[src/rtl/uart_tx_arbiter_pkg.sv]
// uart_tx_arbiter_pkg: arbiter state encoding and index-width helper
package uart_tx_arbiter_pkg;
  typedef enum logic [1:0] {S_IDLE, S_ISSUE, S_WAIT_START, S_WAIT_DONE} state_e;
  function automatic int clog2(input int n);
    int w;
    w = 1;
    while ((1 << w) < n) w++;
    return w;
  endfunction
endpackage

[src/rtl/uart_tx_arbiter_if.sv]
// uart_tx_arbiter_if: requester byte bus plus uart transmit handshake and status
interface uart_tx_arbiter_if #(parameter int NREQ = 4);
  logic [NREQ-1:0] req_valid;
  logic [NREQ-1:0] req_last;
  logic [NREQ-1:0] req_ready;
  logic [NREQ*8-1:0] req_data;
  logic uart_transmit;
  logic uart_is_transmitting;
  logic [7:0] uart_tx_byte;
  logic [2:0] grant_id;
  logic busy;
  logic err_timeout;
  modport master (
    output req_valid, req_data, req_last, uart_is_transmitting,
    input req_ready, uart_transmit, uart_tx_byte, grant_id, busy, err_timeout
  );
  modport slave (
    input req_valid, req_data, req_last, uart_is_transmitting,
    output req_ready, uart_transmit, uart_tx_byte, grant_id, busy, err_timeout
  );
endinterface

[src/rtl/uart_tx_arbiter_rr_arb.sv]
// uart_tx_arbiter_rr_arb: first set mask bit at or after ptr, wrapping, as one-hot and index
module uart_tx_arbiter_rr_arb
  import uart_tx_arbiter_pkg::*;
#(
  parameter int N = 4,
  localparam int IW = clog2(N)
) (
  input  logic [N-1:0]  mask_i,
  input  logic [IW-1:0] ptr_i,
  output logic [N-1:0]  oh_o,
  output logic [IW-1:0] idx_o,
  output logic          any_o
);
  logic [IW-1:0] j;
  // scanning farthest-first lets the nearest candidate overwrite the rest
  always_comb begin
    idx_o = '0;
    j = '0;
    for (int k = N - 1; k >= 0; k--) begin
      j = IW'((int'(ptr_i) + k) % N);
      if (mask_i[j]) idx_o = j;
    end
  end
  assign any_o = |mask_i;
  assign oh_o = any_o ? (N'(1) << idx_o) : '0;
endmodule

[src/rtl/uart_tx_arbiter.sv]
// uart_tx_arbiter: round-robin share of one uart transmitter among NREQ byte requesters
module uart_tx_arbiter
  import uart_tx_arbiter_pkg::*;
#(
  parameter int NREQ = 4,
  parameter int START_TIMEOUT = 16
) (
  input logic clk,
  input logic rst,
  uart_tx_arbiter_if.slave bus
);
  localparam int IW = clog2(NREQ);
  localparam int TW = clog2(START_TIMEOUT);
  state_e state_q, state_d;
  logic [IW-1:0] ptr_q, ptr_d, owner_q, owner_d, gid_q, gid_d, gid_nxt, win_idx;
  logic [TW-1:0] timer_q, timer_d;
  logic [7:0] data_q, data_d;
  logic lock_q, lock_d, last_q, last_d, any, accept, timeout;
  logic [NREQ-1:0] cand, win_oh;
  // a held packet lock narrows the field to the owner alone
  assign cand = lock_q ? bus.req_valid & (NREQ'(1) << owner_q) : bus.req_valid;
  uart_tx_arbiter_rr_arb #(.N(NREQ)) u_arb (
    .mask_i(cand),
    .ptr_i(ptr_q),
    .oh_o(win_oh),
    .idx_o(win_idx),
    .any_o(any)
  );
  assign accept = state_q == S_IDLE && any && !bus.uart_is_transmitting;
  assign gid_nxt = gid_q == IW'(NREQ - 1) ? '0 : gid_q + IW'(1);
  assign timeout = state_q == S_WAIT_START && !bus.uart_is_transmitting && timer_q == TW'(START_TIMEOUT - 1);
  assign bus.req_ready = accept ? win_oh : '0;
  assign bus.uart_transmit = state_q == S_ISSUE;
  assign bus.uart_tx_byte = data_q;
  assign bus.grant_id = 3'(gid_q);
  assign bus.busy = state_q != S_IDLE;
  assign bus.err_timeout = timeout;
  always_ff @(posedge clk) begin
    if (rst) begin
      state_q <= S_IDLE;
      ptr_q <= '0;
      owner_q <= '0;
      lock_q <= 1'b0;
      gid_q <= '0;
      data_q <= '0;
      last_q <= 1'b0;
      timer_q <= '0;
    end else begin
      state_q <= state_d;
      ptr_q <= ptr_d;
      owner_q <= owner_d;
      lock_q <= lock_d;
      gid_q <= gid_d;
      data_q <= data_d;
      last_q <= last_d;
      timer_q <= timer_d;
    end
  end
  always_comb begin
    state_d = state_q;
    ptr_d = ptr_q;
    owner_d = owner_q;
    lock_d = lock_q;
    gid_d = gid_q;
    data_d = data_q;
    last_d = last_q;
    timer_d = timer_q;
    case (state_q)
      S_IDLE: if (accept) begin
        data_d = bus.req_data[8*win_idx +: 8];
        last_d = bus.req_last[win_idx];
        gid_d = win_idx;
        state_d = S_ISSUE;
      end
      S_ISSUE: begin
        timer_d = '0;
        state_d = S_WAIT_START;
      end
      S_WAIT_START: if (bus.uart_is_transmitting) begin
        state_d = S_WAIT_DONE;
      end else if (timeout) begin
        lock_d = 1'b0;
        ptr_d = gid_nxt;
        state_d = S_IDLE;
      end else begin
        timer_d = timer_q + TW'(1);
      end
      S_WAIT_DONE: if (!bus.uart_is_transmitting) begin
        state_d = S_IDLE;
        lock_d = !last_q;
        owner_d = gid_q;
        ptr_d = last_q ? gid_nxt : ptr_q;
      end
    endcase
  end
endmodule

[src/flat_wrapper.sv]
// flat-port wrapper written by rule: the top's interface ports become plain ports
module uart_tx_arbiter_flat import uart_tx_arbiter_pkg::*;
#(
  parameter int NREQ = 4,
  parameter int START_TIMEOUT = 16
)
  (clk, rst, bus_req_valid, bus_req_data, bus_req_last, bus_uart_is_transmitting, bus_req_ready, bus_uart_transmit, bus_uart_tx_byte, bus_grant_id, bus_busy, bus_err_timeout);
  uart_tx_arbiter_if #(.NREQ(NREQ)) bus_i ();
  input logic clk;
  input logic rst;
  input wire logic [$bits(bus_i.req_valid)-1:0] bus_req_valid;
  input wire logic [$bits(bus_i.req_data)-1:0] bus_req_data;
  input wire logic [$bits(bus_i.req_last)-1:0] bus_req_last;
  input wire logic [$bits(bus_i.uart_is_transmitting)-1:0] bus_uart_is_transmitting;
  output wire logic [$bits(bus_i.req_ready)-1:0] bus_req_ready;
  output wire logic [$bits(bus_i.uart_transmit)-1:0] bus_uart_transmit;
  output wire logic [$bits(bus_i.uart_tx_byte)-1:0] bus_uart_tx_byte;
  output wire logic [$bits(bus_i.grant_id)-1:0] bus_grant_id;
  output wire logic [$bits(bus_i.busy)-1:0] bus_busy;
  output wire logic [$bits(bus_i.err_timeout)-1:0] bus_err_timeout;
  assign bus_i.req_valid = bus_req_valid;
  assign bus_i.req_data = bus_req_data;
  assign bus_i.req_last = bus_req_last;
  assign bus_i.uart_is_transmitting = bus_uart_is_transmitting;
  assign bus_req_ready = bus_i.req_ready;
  assign bus_uart_transmit = bus_i.uart_transmit;
  assign bus_uart_tx_byte = bus_i.uart_tx_byte;
  assign bus_grant_id = bus_i.grant_id;
  assign bus_busy = bus_i.busy;
  assign bus_err_timeout = bus_i.err_timeout;
  uart_tx_arbiter #(.NREQ(NREQ), .START_TIMEOUT(START_TIMEOUT)) u_core (.clk(clk), .rst(rst), .bus(bus_i));
endmodule
[config.mk]
export PLATFORM = ihp-sg13g2
export DESIGN_NAME = uart_tx_arbiter_flat
export DESIGN_NICKNAME = d
export VERILOG_FILES = /design/src/rtl/uart_tx_arbiter_pkg.sv /design/src/rtl/uart_tx_arbiter_if.sv /design/src/rtl/uart_tx_arbiter_rr_arb.sv /design/src/rtl/uart_tx_arbiter.sv /design/src/flat_wrapper.sv
export SDC_FILE = /design/constraint.sdc
export NUM_CORES = 1
export LEC_CHECK = 0
export BUFFER_PORTS_ARGS = -buffer_cell sg13g2_buf_4
export CELL_PAD_IN_SITES_DETAIL_PLACEMENT = 1
export CELL_PAD_IN_SITES_GLOBAL_PLACEMENT = 2
export CORE_MARGIN = 24
export CORE_UTILIZATION = 32
export CTS_BUF_LIST = sg13g2_buf_4 sg13g2_buf_8 sg13g2_buf_16
export CTS_CLUSTER_DIAMETER = 30
export CTS_CLUSTER_SIZE = 7
export DETAILED_ROUTE_END_ITERATION = 16
export HOLD_SLACK_MARGIN = 0.15
export MAX_ROUTING_LAYER = Metal4
export PLACE_DENSITY_LB_ADDON = 0.1
export SLEW_MARGIN = 30
export SYNTH_ARGS = -nofsm -noshare
export SYNTH_HDL_FRONTEND = slang
export SYNTH_SLANG_ARGS = --single-unit
[constraint.sdc]
create_clock -name clk -period 1.5 [get_ports clk]
set_input_delay 0.3 -clock clk [delete_from_list [all_inputs] [get_ports clk]]
set_output_delay 0.3 -clock clk [all_outputs]
set_load 0.02 [all_outputs]
# [After elaboration in Yosys (flattened, before gate mapping)]
# Index checks and enable logic that the tools add are counted.
[op_classes] addsub=5 div=0 n_reduce_logical=17 order_cmp=5 shift=3 eq_ne=12 mul=0 bitwise_logic=2 mux=35
[ops] operator="32-bit by 6-bit variable part select with 8-bit output" n=1
[ops] operator="2-bit two-way mux" n=13
[ops] operator="4-bit two-way mux" n=5
[ops] operator="2-bit by 3-bit less-than comparator with 1-bit output (second input constant)" n=5
[ops] operator="1-bit binary-select mux with 2-bit select" n=5
[ops] operator="1-bit two-way mux" n=8
[ops] operator="2-bit != test (second input constant)" n=4
[ops] operator="2-bit one-hot mux with 4 select lines" n=1
[ops] operator="4-bit one-hot mux with 2 select lines" n=1
[ops] operator="1-bit by 2-bit << shifter with 4-bit output (first input constant)" n=2
[ops] operator="2-bit == test (second input constant)" n=3
[ops] operator="3-bit AND reduction" n=2
[ops] operator="2-bit nonzero test" n=3
[ops] operator="5-bit AND reduction" n=1
[ops] operator="2-bit by 1-bit adder with 2-bit output (second input constant)" n=2
[ops] operator="2-bit adder (second input constant)" n=2
[ops] operator="4-bit by 1-bit adder with 4-bit output (second input constant)" n=1
[ops] operator="4-bit bitwise AND" n=1
[ops] operator="4-bit == test (second input constant)" n=1
[ops] operator="1-bit logical AND" n=4
[ops] operator="2-bit by 1-bit != test with 1-bit output (second input constant)" n=2
[ops] operator="2-bit one-hot mux with 2 select lines" n=1
[ops] operator="2-bit AND reduction" n=2
[ops] operator="4-bit AND reduction" n=1
[ops] operator="7 further kinds" n=8
[totals] latch_bits=0 inputBits=43 memories=0 reg_bits=22 output_inout_bits=18 ram_bits=0 mem_bits_ro=0

# [Depth between registers and ports, before layout]
# Gate-level depths: netlist (run 1).
[depth] word_depth=12 depth_mapped=8

# [Modules after synthesis]
# A second synthesis (run 1) with hierarchy kept.
[hier_totals] hier_cells=171 hier_area_um2=2757.8
[modules_own_cells] mod="uart_tx_arbiter" seq_area_each_um2=1077.8 instances=1 cells_each=140 area_each_um2=2418.5
[modules_own_cells] mod="uart_tx_arbiter_rr_arb" seq_area_each_um2=0.0 instances=1 cells_each=31 area_each_um2=339.3

# [Worst setup path after synthesis (run 1)]
# Ideal clock, no wire load.
[synth_path] path_type="register to output" startpoint="reg u_core.owner_q[1]" endpoint="out bus_req_ready[2]" arrival_ns=1.101 n_path_buf=2 setup_slack_ns=0.099 stages_incl_launch_ff=9 required_time_ns=1.200 cell_sequence="dfrbpq_1 -> nor2b_1 -> a221oi_1 -> a22oi_1 -> buf_4 -> buf_8 -> nor2_1 -> nor2_1 -> nor2b_1"
[synth_via] elab_chain_cells=12
[synth_rtl] element="from (decl)" line_no="uart_tx_arbiter.sv:15" rtl="logic [IW-1:0] ptr_q, ptr_d, owner_q, owner_d, gid_q, gid_d, gid_nxt, win_idx;"
[synth_rtl] element="from (signal assigned)" line_no="uart_tx_arbiter.sv:51" rtl="owner_q <= owner_d;"
[synth_rtl] element="1-bit by 2-bit << shifter with 4-bit output (*)" line_no="uart_tx_arbiter.sv:21" rtl="assign cand = lock_q ? bus.req_valid & (NREQ'(1) << owner_q) : bus.req_valid;"
[synth_rtl] element="4-bit bitwise AND (*)" line_no="uart_tx_arbiter.sv:21"
[synth_rtl] element="4-bit two-way mux (*)" line_no="uart_tx_arbiter.sv:21"
[synth_rtl] element="1-bit binary-select mux with 2-bit select" line_no="uart_tx_arbiter_rr_arb.sv:21" rtl="if (mask_i[j]) idx_o = j;"
[synth_rtl] element="1-bit two-way mux (not written as such)" line_no="uart_tx_arbiter_rr_arb.sv:21"
[synth_rtl] element="2-bit two-way mux (4 in a row)" line_no="uart_tx_arbiter_rr_arb.sv:21"
[synth_rtl] element="1-bit by 2-bit << shifter with 4-bit output" line_no="uart_tx_arbiter_rr_arb.sv:25" rtl="assign oh_o = any_o ? (N'(1) << idx_o) : '0;"
[synth_rtl] element="4-bit two-way mux" line_no="uart_tx_arbiter_rr_arb.sv:25"
[synth_rtl] element="4-bit two-way mux (*)" line_no="uart_tx_arbiter.sv:32" rtl="assign bus.req_ready = accept ? win_oh : '0;"
[synth_rtl] element="to (decl)" line_no="flat_wrapper.sv:15" rtl="output wire logic [$bits(bus_i.req_ready)-1:0] bus_req_ready;"
# Mark *: on every way between the ends. The rest lies on a longest branch, timed or not. The select of a mux whose other input is x is not followed.

# [Worst setup path in the final report (run 1)]
[layout_path] startpoint="reg u_core.owner_q[1]" endpoint="out bus_req_ready[1]"
# The elaborated chain is that of the path after synthesis.

==> impl_metrics.yaml, run 1 <==
cells_and_area:
  design_area_um2: 4550
  syn_to_final_growth_pct: 49.1
  n_antenna_cell: 0
  drive_gt1_share_pct: 28.6
  fillers: 668
  final_util_pct: 49.4
  fin_nets: 386
  stdcell_count: 343
worst_setup_path:
  slowest_stage: "dfrbpq_2"
  worst_setup_path_end_kind: "primary output"
  cpMostUsedCell: "o21ai_1"
  slowest_delay_ns: 0.23
  r2r_slack_ns: -0.01
  criticalPathCategory: "reg2out"
  reg2reg_depth: 10
  worstPathArrival_ns: 1.29
  startpoint_type: "flop"
  rr_endpoint: "u_core.bus.uart_tx_byte[0]$_SDFFE_PP0P_"
  worstPathRequired_ns: 1.20
  r2r-start: "u_core.owner_q[1]$_SDFFE_PP0P_"
  critical_path.cell_chain: "o21ai_1 > buf_1 > nand3_1 > a21oi_2 > o21ai_1 > nand2_2 > nor2b_2 > buf_8"
  cp_max_fo: 7
power_and_ir_drop:
  leakagePower_uw: 0.288
  finalPower_uw: 1460
  p_per_area_nw_per_um2: 322
  ir_drop_mv: 3.84
timing:
  drv_slew: 0
  drv_fanout: 0
  setup_viol: 5
  fin_skew_ns: 0.00503
  slew_headroom_pct: 89.2
  fmax_ghz: 0.627
  post-route-min-period_ns: 1.59
  rsz0062_at_grt: "yes"
  hold_violations: 0
  setup_slack_ns: -0.0946
  worstMarginPinSlew_ns: 0.270
  fin_crit_sh_pct: 106
clock_tree:
  hold_buffers: 0
  clk_latency_ns: 0.20
  cts_tree: "done"
  clk_pin_slew_worst_paths_ns: 0.05
  cts_root_buf: "buf_4"
  clock-sinks: 22
  cts_inserted_buffers: 5
  clock_path_buffers: 2
  htreeDepth: 2
detailed_routing:
  finalWirelength_mm: 8.88
  route.detailed.drc: 0
  num_vias: 1892
  first_pass_iters: 4
  routed_via_density: 5.52
  antenna_left: 0
  routedWlPerCell_um: 25.9
  drt_iter0_drc: 96
global_route:
  grt_usage_pct: 7.78
  antenna_found_initial: 0
  grt_pass1_wl_mm: 13.6
  grt_pass1_vias: 2030
  grt_max_degree: 9
  overflow: 0
place:
  placedCellCount: 319
  placed_area_um2: 4200
  port_buffers: 59
  hpwlAfterDp_mm: 7.37
  routabilityCongestion: 0.634
  post-place-ws_ns: -0.0863
yosys:
  synth_top_area_share_pct: 35.4
  yosys-top-cells-count: "o21ai_1 (28), dfrbpq_1 (22), a221oi_1 (20)"
  yosys.area.top_type: "dfrbpq_1"
  syn_inst: 214
  yosysUniqueCellTypes: 27
  synth_area_um2: 3050
  synthFlopType: "dfrbpq_1"
  synthTopCellsByArea: "dfrbpq_1 (35%), a221oi_1 (9.5%), o21ai_1 (8.3%)"
  yosysWarnings: 1
  synth-seq-cells: 22
  avgSynthCellArea_um2: 14.2
  synth.most_common_cell: "o21ai_1"
  yosysSeqAreaShare_pct: 35.4
die:
  nWellTaps: 0
  die_area_um2: 21200
  die_y_um: 146
  ios: 61
  coreArea_um2: 9210
  start_util_pct: 33.1
  rows: 25
  die_w_um: 146
run:
  drv_cap: 0
worst_hold_path:
  min_to: "u_core.timer_q[3]$_SDFFE_PP0P_"
  whs_path_depth: 2
  worstHoldStart: "u_core.timer_q[3]$_SDFFE_PP0P_"
  hp-class: "reg2reg"
outcome:
  violations: "setup timing"
  status: "finished, violations left"
final cells by class:
type	count	area, um^2	share of cell area, %
clock buffers	5	72.6	1.60
clock inverters	2	10.9	0.240
inverters	8	43.5	0.958
multi-input cells	165	1750	38.4
flip-flops and latches	22	1080	23.8
tie cells	23	167	3.67
repair buffers	118	1420	31.3
worst max-delay path, delay by kind of cell (launching register included):
kind	cells	cell delay, ns
buffers and inverters	2	0.20
AOI/OAI and AO/OA	3	0.33
DFF	1	0.23
and+or+nand+nor	3	0.33
placed cells by master (no fill, tap or decap):
master    instances
nor2_1            8
nand3_1           7
a21oi_2           2
tielo             1
a21oi_1          12
a22oi_1           2
dfrbpq_1         19
inv_1            10
or2_1             4
tiehi            22
nor3_1            6
nand2b_1          3
dfrbpq_2          3
buf_2            13
nand2_1          10
nor2b_1           4
buf_4            64
a21o_2            1
nand3b_1         18
xnor2_1           3
mux2_1            1
nand2_2           2
nor2b_2           3
a221oi_1         20
nand4_1           3
o21ai_1          28
and2_1           15
a21o_1            1
buf_1            39
buf_8             7
or3_1             9
nor2_2            3
power breakdown:
part,switching (uW),internal [uW]
clock,152,127
combinational,158,181
sequential,13.4,830
kinds of logic after synthesis:
kind of cell           Yosys count  share of synthesized area, %
multiplexers                     1                         0.595
XOR/XNOR                         3                          1.43
buffers and inverters           25                          8.10
AND/OR/NAND/NOR                 95                          30.3
other                            2                         0.476
flip-flops                      22                          35.4
AO/OA/AOI/OAI                   66                          23.7
per-stage QoR:
stage          TNS [ns]  hold WS, ns
2_1_floorplan         0        0.265
3_3_place_gp          0        0.278
3_5_place_dp     -0.291        0.283
4_1_cts          -0.318        0.297
5_1_grt           -1.20        0.307
6_report         -0.319        0.294
metal layers:
| metal | routed length [um] | global-route usage [%] |
|---|---|---|
| Metal5 | 0 | - |
| Metal2 | 5140 | 14.7 |
| Metal4 | 42 | 0 |
| Metal3 | 3690 | 8.45 |
worst max-delay path by stage:
stage / from / to / slack (ns) / cells past startpoint
finish: u_core.owner_q[1]$_SDFFE_PP0P_ / bus_req_ready[1] / -0.09 / 8
global route: u_core.owner_q[1]$_SDFFE_PP0P_ / bus_req_ready[1] / -0.21 / 8
CTS: u_core.owner_q[1]$_SDFFE_PP0P_ / bus_req_ready[3] / -0.09 / 8
detailed placement: bus_req_valid[0] / u_core.bus.uart_tx_byte[0]$_SDFFE_PP0P_ / -0.09 / 9
global placement: bus_req_valid[1] / u_core.bus.uart_tx_byte[0]$_SDFFE_PP0P_ / 0.01 / 8
floorplan: u_core.owner_q[1]$_SDFFE_PP0P_ / bus_req_ready[2] / 0.1 / 8
state kept, by name, indices dropped and copies added, names as in the netlist:
register	flops
u_core.gid_q	2
u_core.last_q	1
u_core.owner_q	2
u_core.lock_q	1
u_core.state_q	2
u_core.bus.uart_tx_byte	8
u_core.timer_q	4
u_core.ptr_q	2
what timing repair did:
item,CTS,global route
pin swaps,10,23
setup buffers,14,8
resized for setup,14,21
setup endpoints to repair,7,13
No activity file was read; power rests on OpenSTA's default activity.
==> run 2: changes to the inputs <==
- MAX_ROUTING_LAYER: Metal4 -> default
==> impl_metrics.yaml, run 2 (synthesis gave the netlist of run 1 again) <==
outcome:
  status: "finished, violations left"
  violations: "setup timing"
worst_setup_path:
  r2r_slack_ns: -0.01
  worstPathRequired_ns: 1.20
  reg2reg_depth: 10
  worstPathArrival_ns: 1.29
  cp_max_fo: 7
  criticalPathCategory: "reg2out"
  worst_setup_path_end_kind: "primary output"
  startpoint_type: "flop"
power_and_ir_drop:
  leakagePower_uw: 0.288
  p_per_area_nw_per_um2: 321
  ir_drop_mv: 3.84
clock_tree:
  cts_root_buf: "buf_4"
  clock_path_buffers: 2
  clk_pin_slew_worst_paths_ns: 0.05
  htreeDepth: 2
  cts_inserted_buffers: 5
  clk_latency_ns: 0.20
  clock-sinks: 22
  cts_tree: "done"
cells_and_area:
  layout_common_cells: "buf_4 (64), buf_1 (39), o21ai_1 (28)"
  fin_nets: 386
  final_util_pct: 49.4
  fillers: 668
  largest_reg_flops: 8
  design_area_um2: 4550
  syn_to_final_growth_pct: 49.1
  drive_gt1_share_pct: 28.6
  n_antenna_cell: 0
  mostFrequentLayoutCell: "buf_4"
timing:
  drv_fanout: 0
  fmax_ghz: 0.628
  setup_slack_ns: -0.0916
  setup_viol: 5
  hold_violations: 0
  worstMarginPinSlew_ns: 0.256
  rsz0062_at_grt: "yes"
  fin_crit_sh_pct: 106
  drv_slew: 0
  post-route-min-period_ns: 1.59
  finalHoldWorstSlack_ns: 0.293
  slew_headroom_pct: 89.8
  fin_skew_ns: 0.00577
worst_hold_path:
  whs_path_depth: 2
  hp-class: "reg2reg"
run:
  drv_cap: 0
global_route:
  grt_pass1_wl_mm: 13.6
  grt_pass1_vias: 2021
  grt_usage_pct: 5.61
  antenna_found_initial: 0
  overflow: 0
  grt_max_degree: 9
detailed_routing:
  metal4_length_um: 50
  num_vias: 1863
  wl_metal3_mm: 3.71
  route.detailed.drc: 0
  routed_via_density: 5.43
  finalWirelength_mm: 8.87
  first_pass_iters: 4
  routedWlPerCell_um: 25.9
  antenna_left: 0
  drt_iter0_drc: 84
  drt-metal2-wl_mm: 5.11
die:
  rows: 25
  nWellTaps: 0
  die_w_um: 146
  start_util_pct: 33.1
  die_y_um: 146
  coreArea_um2: 9210
  die_area_um2: 21200
  ios: 61
place:
  routabilityCongestion: 0.513
  port_buffers: 59
  hpwlAfterDp_mm: 7.37
  placed_area_um2: 4200
==> run 2: where the power goes <==
group          internal [uW]  switching (uW)  total (uW)
Clock                    127             151         278
Combinational            181             158         338
Sequential               830            13.4         844
==> run 2: critical path, cell delays in order, from the launching register on <==
cell	delay [ns]
dfrbpq_2	0.23
o21ai_1	0.13
buf_1	0.11
nand3_1	0.12
a21oi_2	0.10
o21ai_1	0.10
nand2_2	0.08
nor2b_2	0.13
buf_8	0.09
==> run 2: final cells by class <==
cell class	instances	area [um^2]	share of cell area (%)
repair buffers	118	1420	31.3
clock inverters	2	10.9	0.240
multi-input cells	165	1750	38.4
clock buffers	5	72.6	1.60
flip-flops and latches	22	1080	23.8
tie cells	23	167	3.67
inverters	8	43.5	0.958
==> run 2: final timing paths <==
check | startpoint | to
max | u_core.owner_q[1]$_SDFFE_PP0P_ | bus_req_ready[1]
min | u_core.timer_q[3]$_SDFFE_PP0P_ | u_core.timer_q[3]$_SDFFE_PP0P_
max reg2reg | u_core.owner_q[1]$_SDFFE_PP0P_ | u_core.bus.uart_tx_byte[0]$_SDFFE_PP0P_
min reg2reg | u_core.timer_q[3]$_SDFFE_PP0P_ | u_core.timer_q[3]$_SDFFE_PP0P_
==> run 2: layer usage <==
metal,track usage (%),up-vias,share of wire (%)
Metal3,8.42,12,42
Metal1,-,1029,-
Metal2,14.8,822,58
Metal5,0,-,0
Metal4,0,0,0.56
==> run 2: timing repair <==
item | 4_1_cts | 5_1_grt
hold buffers | 0 | 0
pin swaps | 10 | 23
setup buffers | 14 | 8
gates resized for setup | 14 | 21
endpoints found under the setup margin | 7 | 13
==> run 2: stage by stage <==
stage	std cells	setup WS, ns	TNS (ns)	power, uW
after floorplan	235	0.0986	0	1010
after global placement	319	0.0121	0	1160
after detailed placement	319	-0.0863	-0.291	1170
after CTS	337	-0.0900	-0.318	1460
after global routing	343	-0.206	-1.20	1530
final	343	-0.0916	-0.332	1460
==> run 3: changes to the inputs <==
- ABC_AREA: default -> 1
- CORE_UTILIZATION: 32 -> 30
- SYNTH_HIERARCHICAL: default -> 1
==> impl_metrics.yaml, run 3 <==
outcome:
  status: "finished, violations left"
  violations: "setup timing"
timing:
  fin_setup_tns_ns: -1.22
  worstMarginPinSlew_ns: 0.231
  drv_fanout: 0
  post-route-min-period_ns: 1.73
  drv_slew: 0
  fin_crit_sh_pct: 116
  hold_violations: 0
  fmax_ghz: 0.577
  rsz0062_at_grt: "yes"
  setup_slack_ns: -0.234
  slew_headroom_pct: 90.8
  setup_viol: 13
  fin_skew_ns: 0.00343
yosys:
  synth.most_common_cell: "a21oi_1"
  synth-seq-cells: 22
  synth_area_um2: 3060
  synthFlopType: "dfrbpq_1"
  yosysSeqAreaShare_pct: 35.2
  yosys-top-cells-count: "a21oi_1 (35), nand2_1 (29), o21ai_1 (29)"
  yosys.area.top_type: "dfrbpq_1"
  synth_comb_area_leader: "simple AND/OR/NAND/NOR gates"
  avgSynthCellArea_um2: 12.5
  synth_compound_area_share_pct: 20.4
  synth_top_area_share_pct: 35.2
  synth-simple-area-share_pct: 29.7
  yosysWarnings: 5
  synthXorXnorAreaFrac_pct: 1.90
  yosys-mux-area-fraction_pct: 2.37
  syn_inst: 245
  yosysUniqueCellTypes: 28
  synthTopCellsByArea: "dfrbpq_1 (35%), a21oi_1 (10%), o21ai_1 (8.6%)"
worst_setup_path:
  rr_endpoint: "u_core/bus.uart_tx_byte[0]$_SDFFE_PP0P_"
  cp_max_fo: 4
  r2r_slack_ns: -0.08
  criticalPathCategory: "reg2out"
  crit_start: "u_core/owner_q[1]$_SDFFE_PP0P_"
  worstPathArrival_ns: 1.43
  worst_setup_path_end_kind: "primary output"
  worstPathRequired_ns: 1.20
  reg2reg_depth: 15
  r2r-start: "u_core/owner_q[0]$_SDFFE_PP0P_"
  startpoint_type: "flop"
detailed_routing:
  num_vias: 1813
  antenna_left: 0
  routedWlPerCell_um: 21.1
  routed_via_density: 4.90
  finalWirelength_mm: 7.80
  first_pass_iters: 4
  route.detailed.drc: 0
  drt_iter0_drc: 72
global_route:
  grt_max_degree: 9
  antenna_found_initial: 0
  grt_pass1_wl_mm: 12.4
  grt_usage_pct: 4.99
  grt_pass1_vias: 2102
  overflow: 0
die:
  start_util_pct: 30.9
  die_w_um: 149
  die_area_um2: 22200
  nWellTaps: 0
  coreArea_um2: 9910
  ios: 61
  die_y_um: 149
  rows: 26
clock_tree:
  hold_buffers: 0
  htreeDepth: 2
  clk_latency_ns: 0.19
  cts_tree: "done"
  clk_pin_slew_worst_paths_ns: 0.04
  cts_inserted_buffers: 5
  clock-sinks: 22
  cts_root_buf: "buf_4"
  clock_path_buffers: 2
place:
  port_buffers: 59
  placed_area_um2: 4290
  hpwlAfterDp_mm: 6.46
  routabilityCongestion: 0.530
power_and_ir_drop:
  ir_drop_mv: 5.63
  leakagePower_uw: 0.322
  p_per_area_nw_per_um2: 527
worst_hold_path:
  worstHoldStart: "rst"
  hp-class: "in2reg"
  min_to: "u_core/timer_q[1]$_SDFFE_PP0P_"
  whs_path_depth: 2
cells_and_area:
  ff_latch_area_um2: 1080
  n_antenna_cell: 0
  syn_to_final_growth_pct: 54.5
  multi_input_area_um2: 1790
  drive_gt1_share_pct: 38.6
  largest_reg_flops: 8
  mostFrequentLayoutCell: "buf_4"
  fin_nets: 413
  layout_common_cells: "buf_4 (64), buf_1 (31), o21ai_1 (29)"
  fillers: 735
  design_area_um2: 4730
run:
  drv_cap: 0
-- run 3: cell count changes after synthesis, sizes merged, moves of 15 or more --
cell / delta
inv: +23
nor2: +15
a21oi: +21
nand3b: -17
nand2: +30
a221oi: -20
-- run 3: worst max-delay path by stage --
stage | to | slack [ns] | cells past startpoint
after floorplan | u_core/bus.uart_tx_byte[7]$_SDFFE_PP0P_ | 0.001 | 14
after global placement | u_core/bus.uart_tx_byte[0]$_SDFFE_PP0P_ | -0.19 | 15
after detailed placement | u_core/bus.uart_tx_byte[0]$_SDFFE_PP0P_ | -0.20 | 15
after CTS | bus_req_ready[3] | -0.24 | 14
after global routing | bus_req_ready[2] | -0.36 | 15
final | bus_req_ready[2] | -0.23 | 14
-- run 3: worst max-delay path: stages (launching register included) --
cell and delay [ns]:
dfrbpq_2 0.21, buf_2 0.08, a21oi_2 0.05, nor2b_2 0.07, inv_2 0.04, nand2_2 0.03, nand2_2 0.07, buf_1 0.08
nand3b_1 0.10, nand2_1 0.06, nand2_2 0.09, buf_1 0.10, nor2_2 0.05, nor2b_2 0.12, buf_8 0.09
-- run 3: cell type report --
type / instances / share of cell area, %
Timing Repair Buffer: 105 / 29.4
Clock buffer: 5 / 1.53
Tie cell: 23 / 3.53
Inverter: 31 / 4.49
Clock inverter: 2 / 0.230
Sequential cell: 22 / 22.9
Multi-Input combinational cell: 182 / 37.9
-- run 3: timing repair --
action,in CTS,in global routing
endpoints found under the setup margin,13,14
setup buffers,4,3
pin swaps,14,15
gates resized for setup,34,27
gates cloned,0,0
-- run 3: logic make-up (layout without fill, tap and decap cells) --
logic type | Yosys count | count (layout)
and+or+nand+nor | 106 | 106
AOI/OAI and AO/OA | 68 | 68
buffers and inverters | 39 | 143
DFF | 22 | 22
xor gates and xnor gates | 4 | 4
muxes | 4 | 4
other | 2 | 23
-- run 3: through the flow --
stage	setup slack, ns	power [uW]	util [%]	hold WS (ns)	std cells
after detailed placement	-0.202	1980	43.3	0.291	356
final	-0.234	2490	47.7	0.243	370
after floorplan	0.00115	1610	-	0.271	266
after global placement	-0.186	1970	43.3	0.286	356
after CTS	-0.241	2360	45.9	0.236	367
after global routing	-0.363	2670	47.7	0.224	370
-- run 3: layer usage --
layer | up-vias | part of all wire (%) | wire length [um] | global-route usage, %
Metal2 | 770 | 51 | 3960 | 11.2
Metal3 | 4 | 49 | 3830 | 8.95
Metal4 | 0 | 0.14 | 11 | 0
Metal5 | - | 0 | 0 | 0
Metal1 | 1039 | - | - | -
-- run 3: report_power, final --
group	switching (uW)	total [uW]	internal (uW)
sequential	54.3	972	917
combinational	594	1260	664
clock	134	262	127
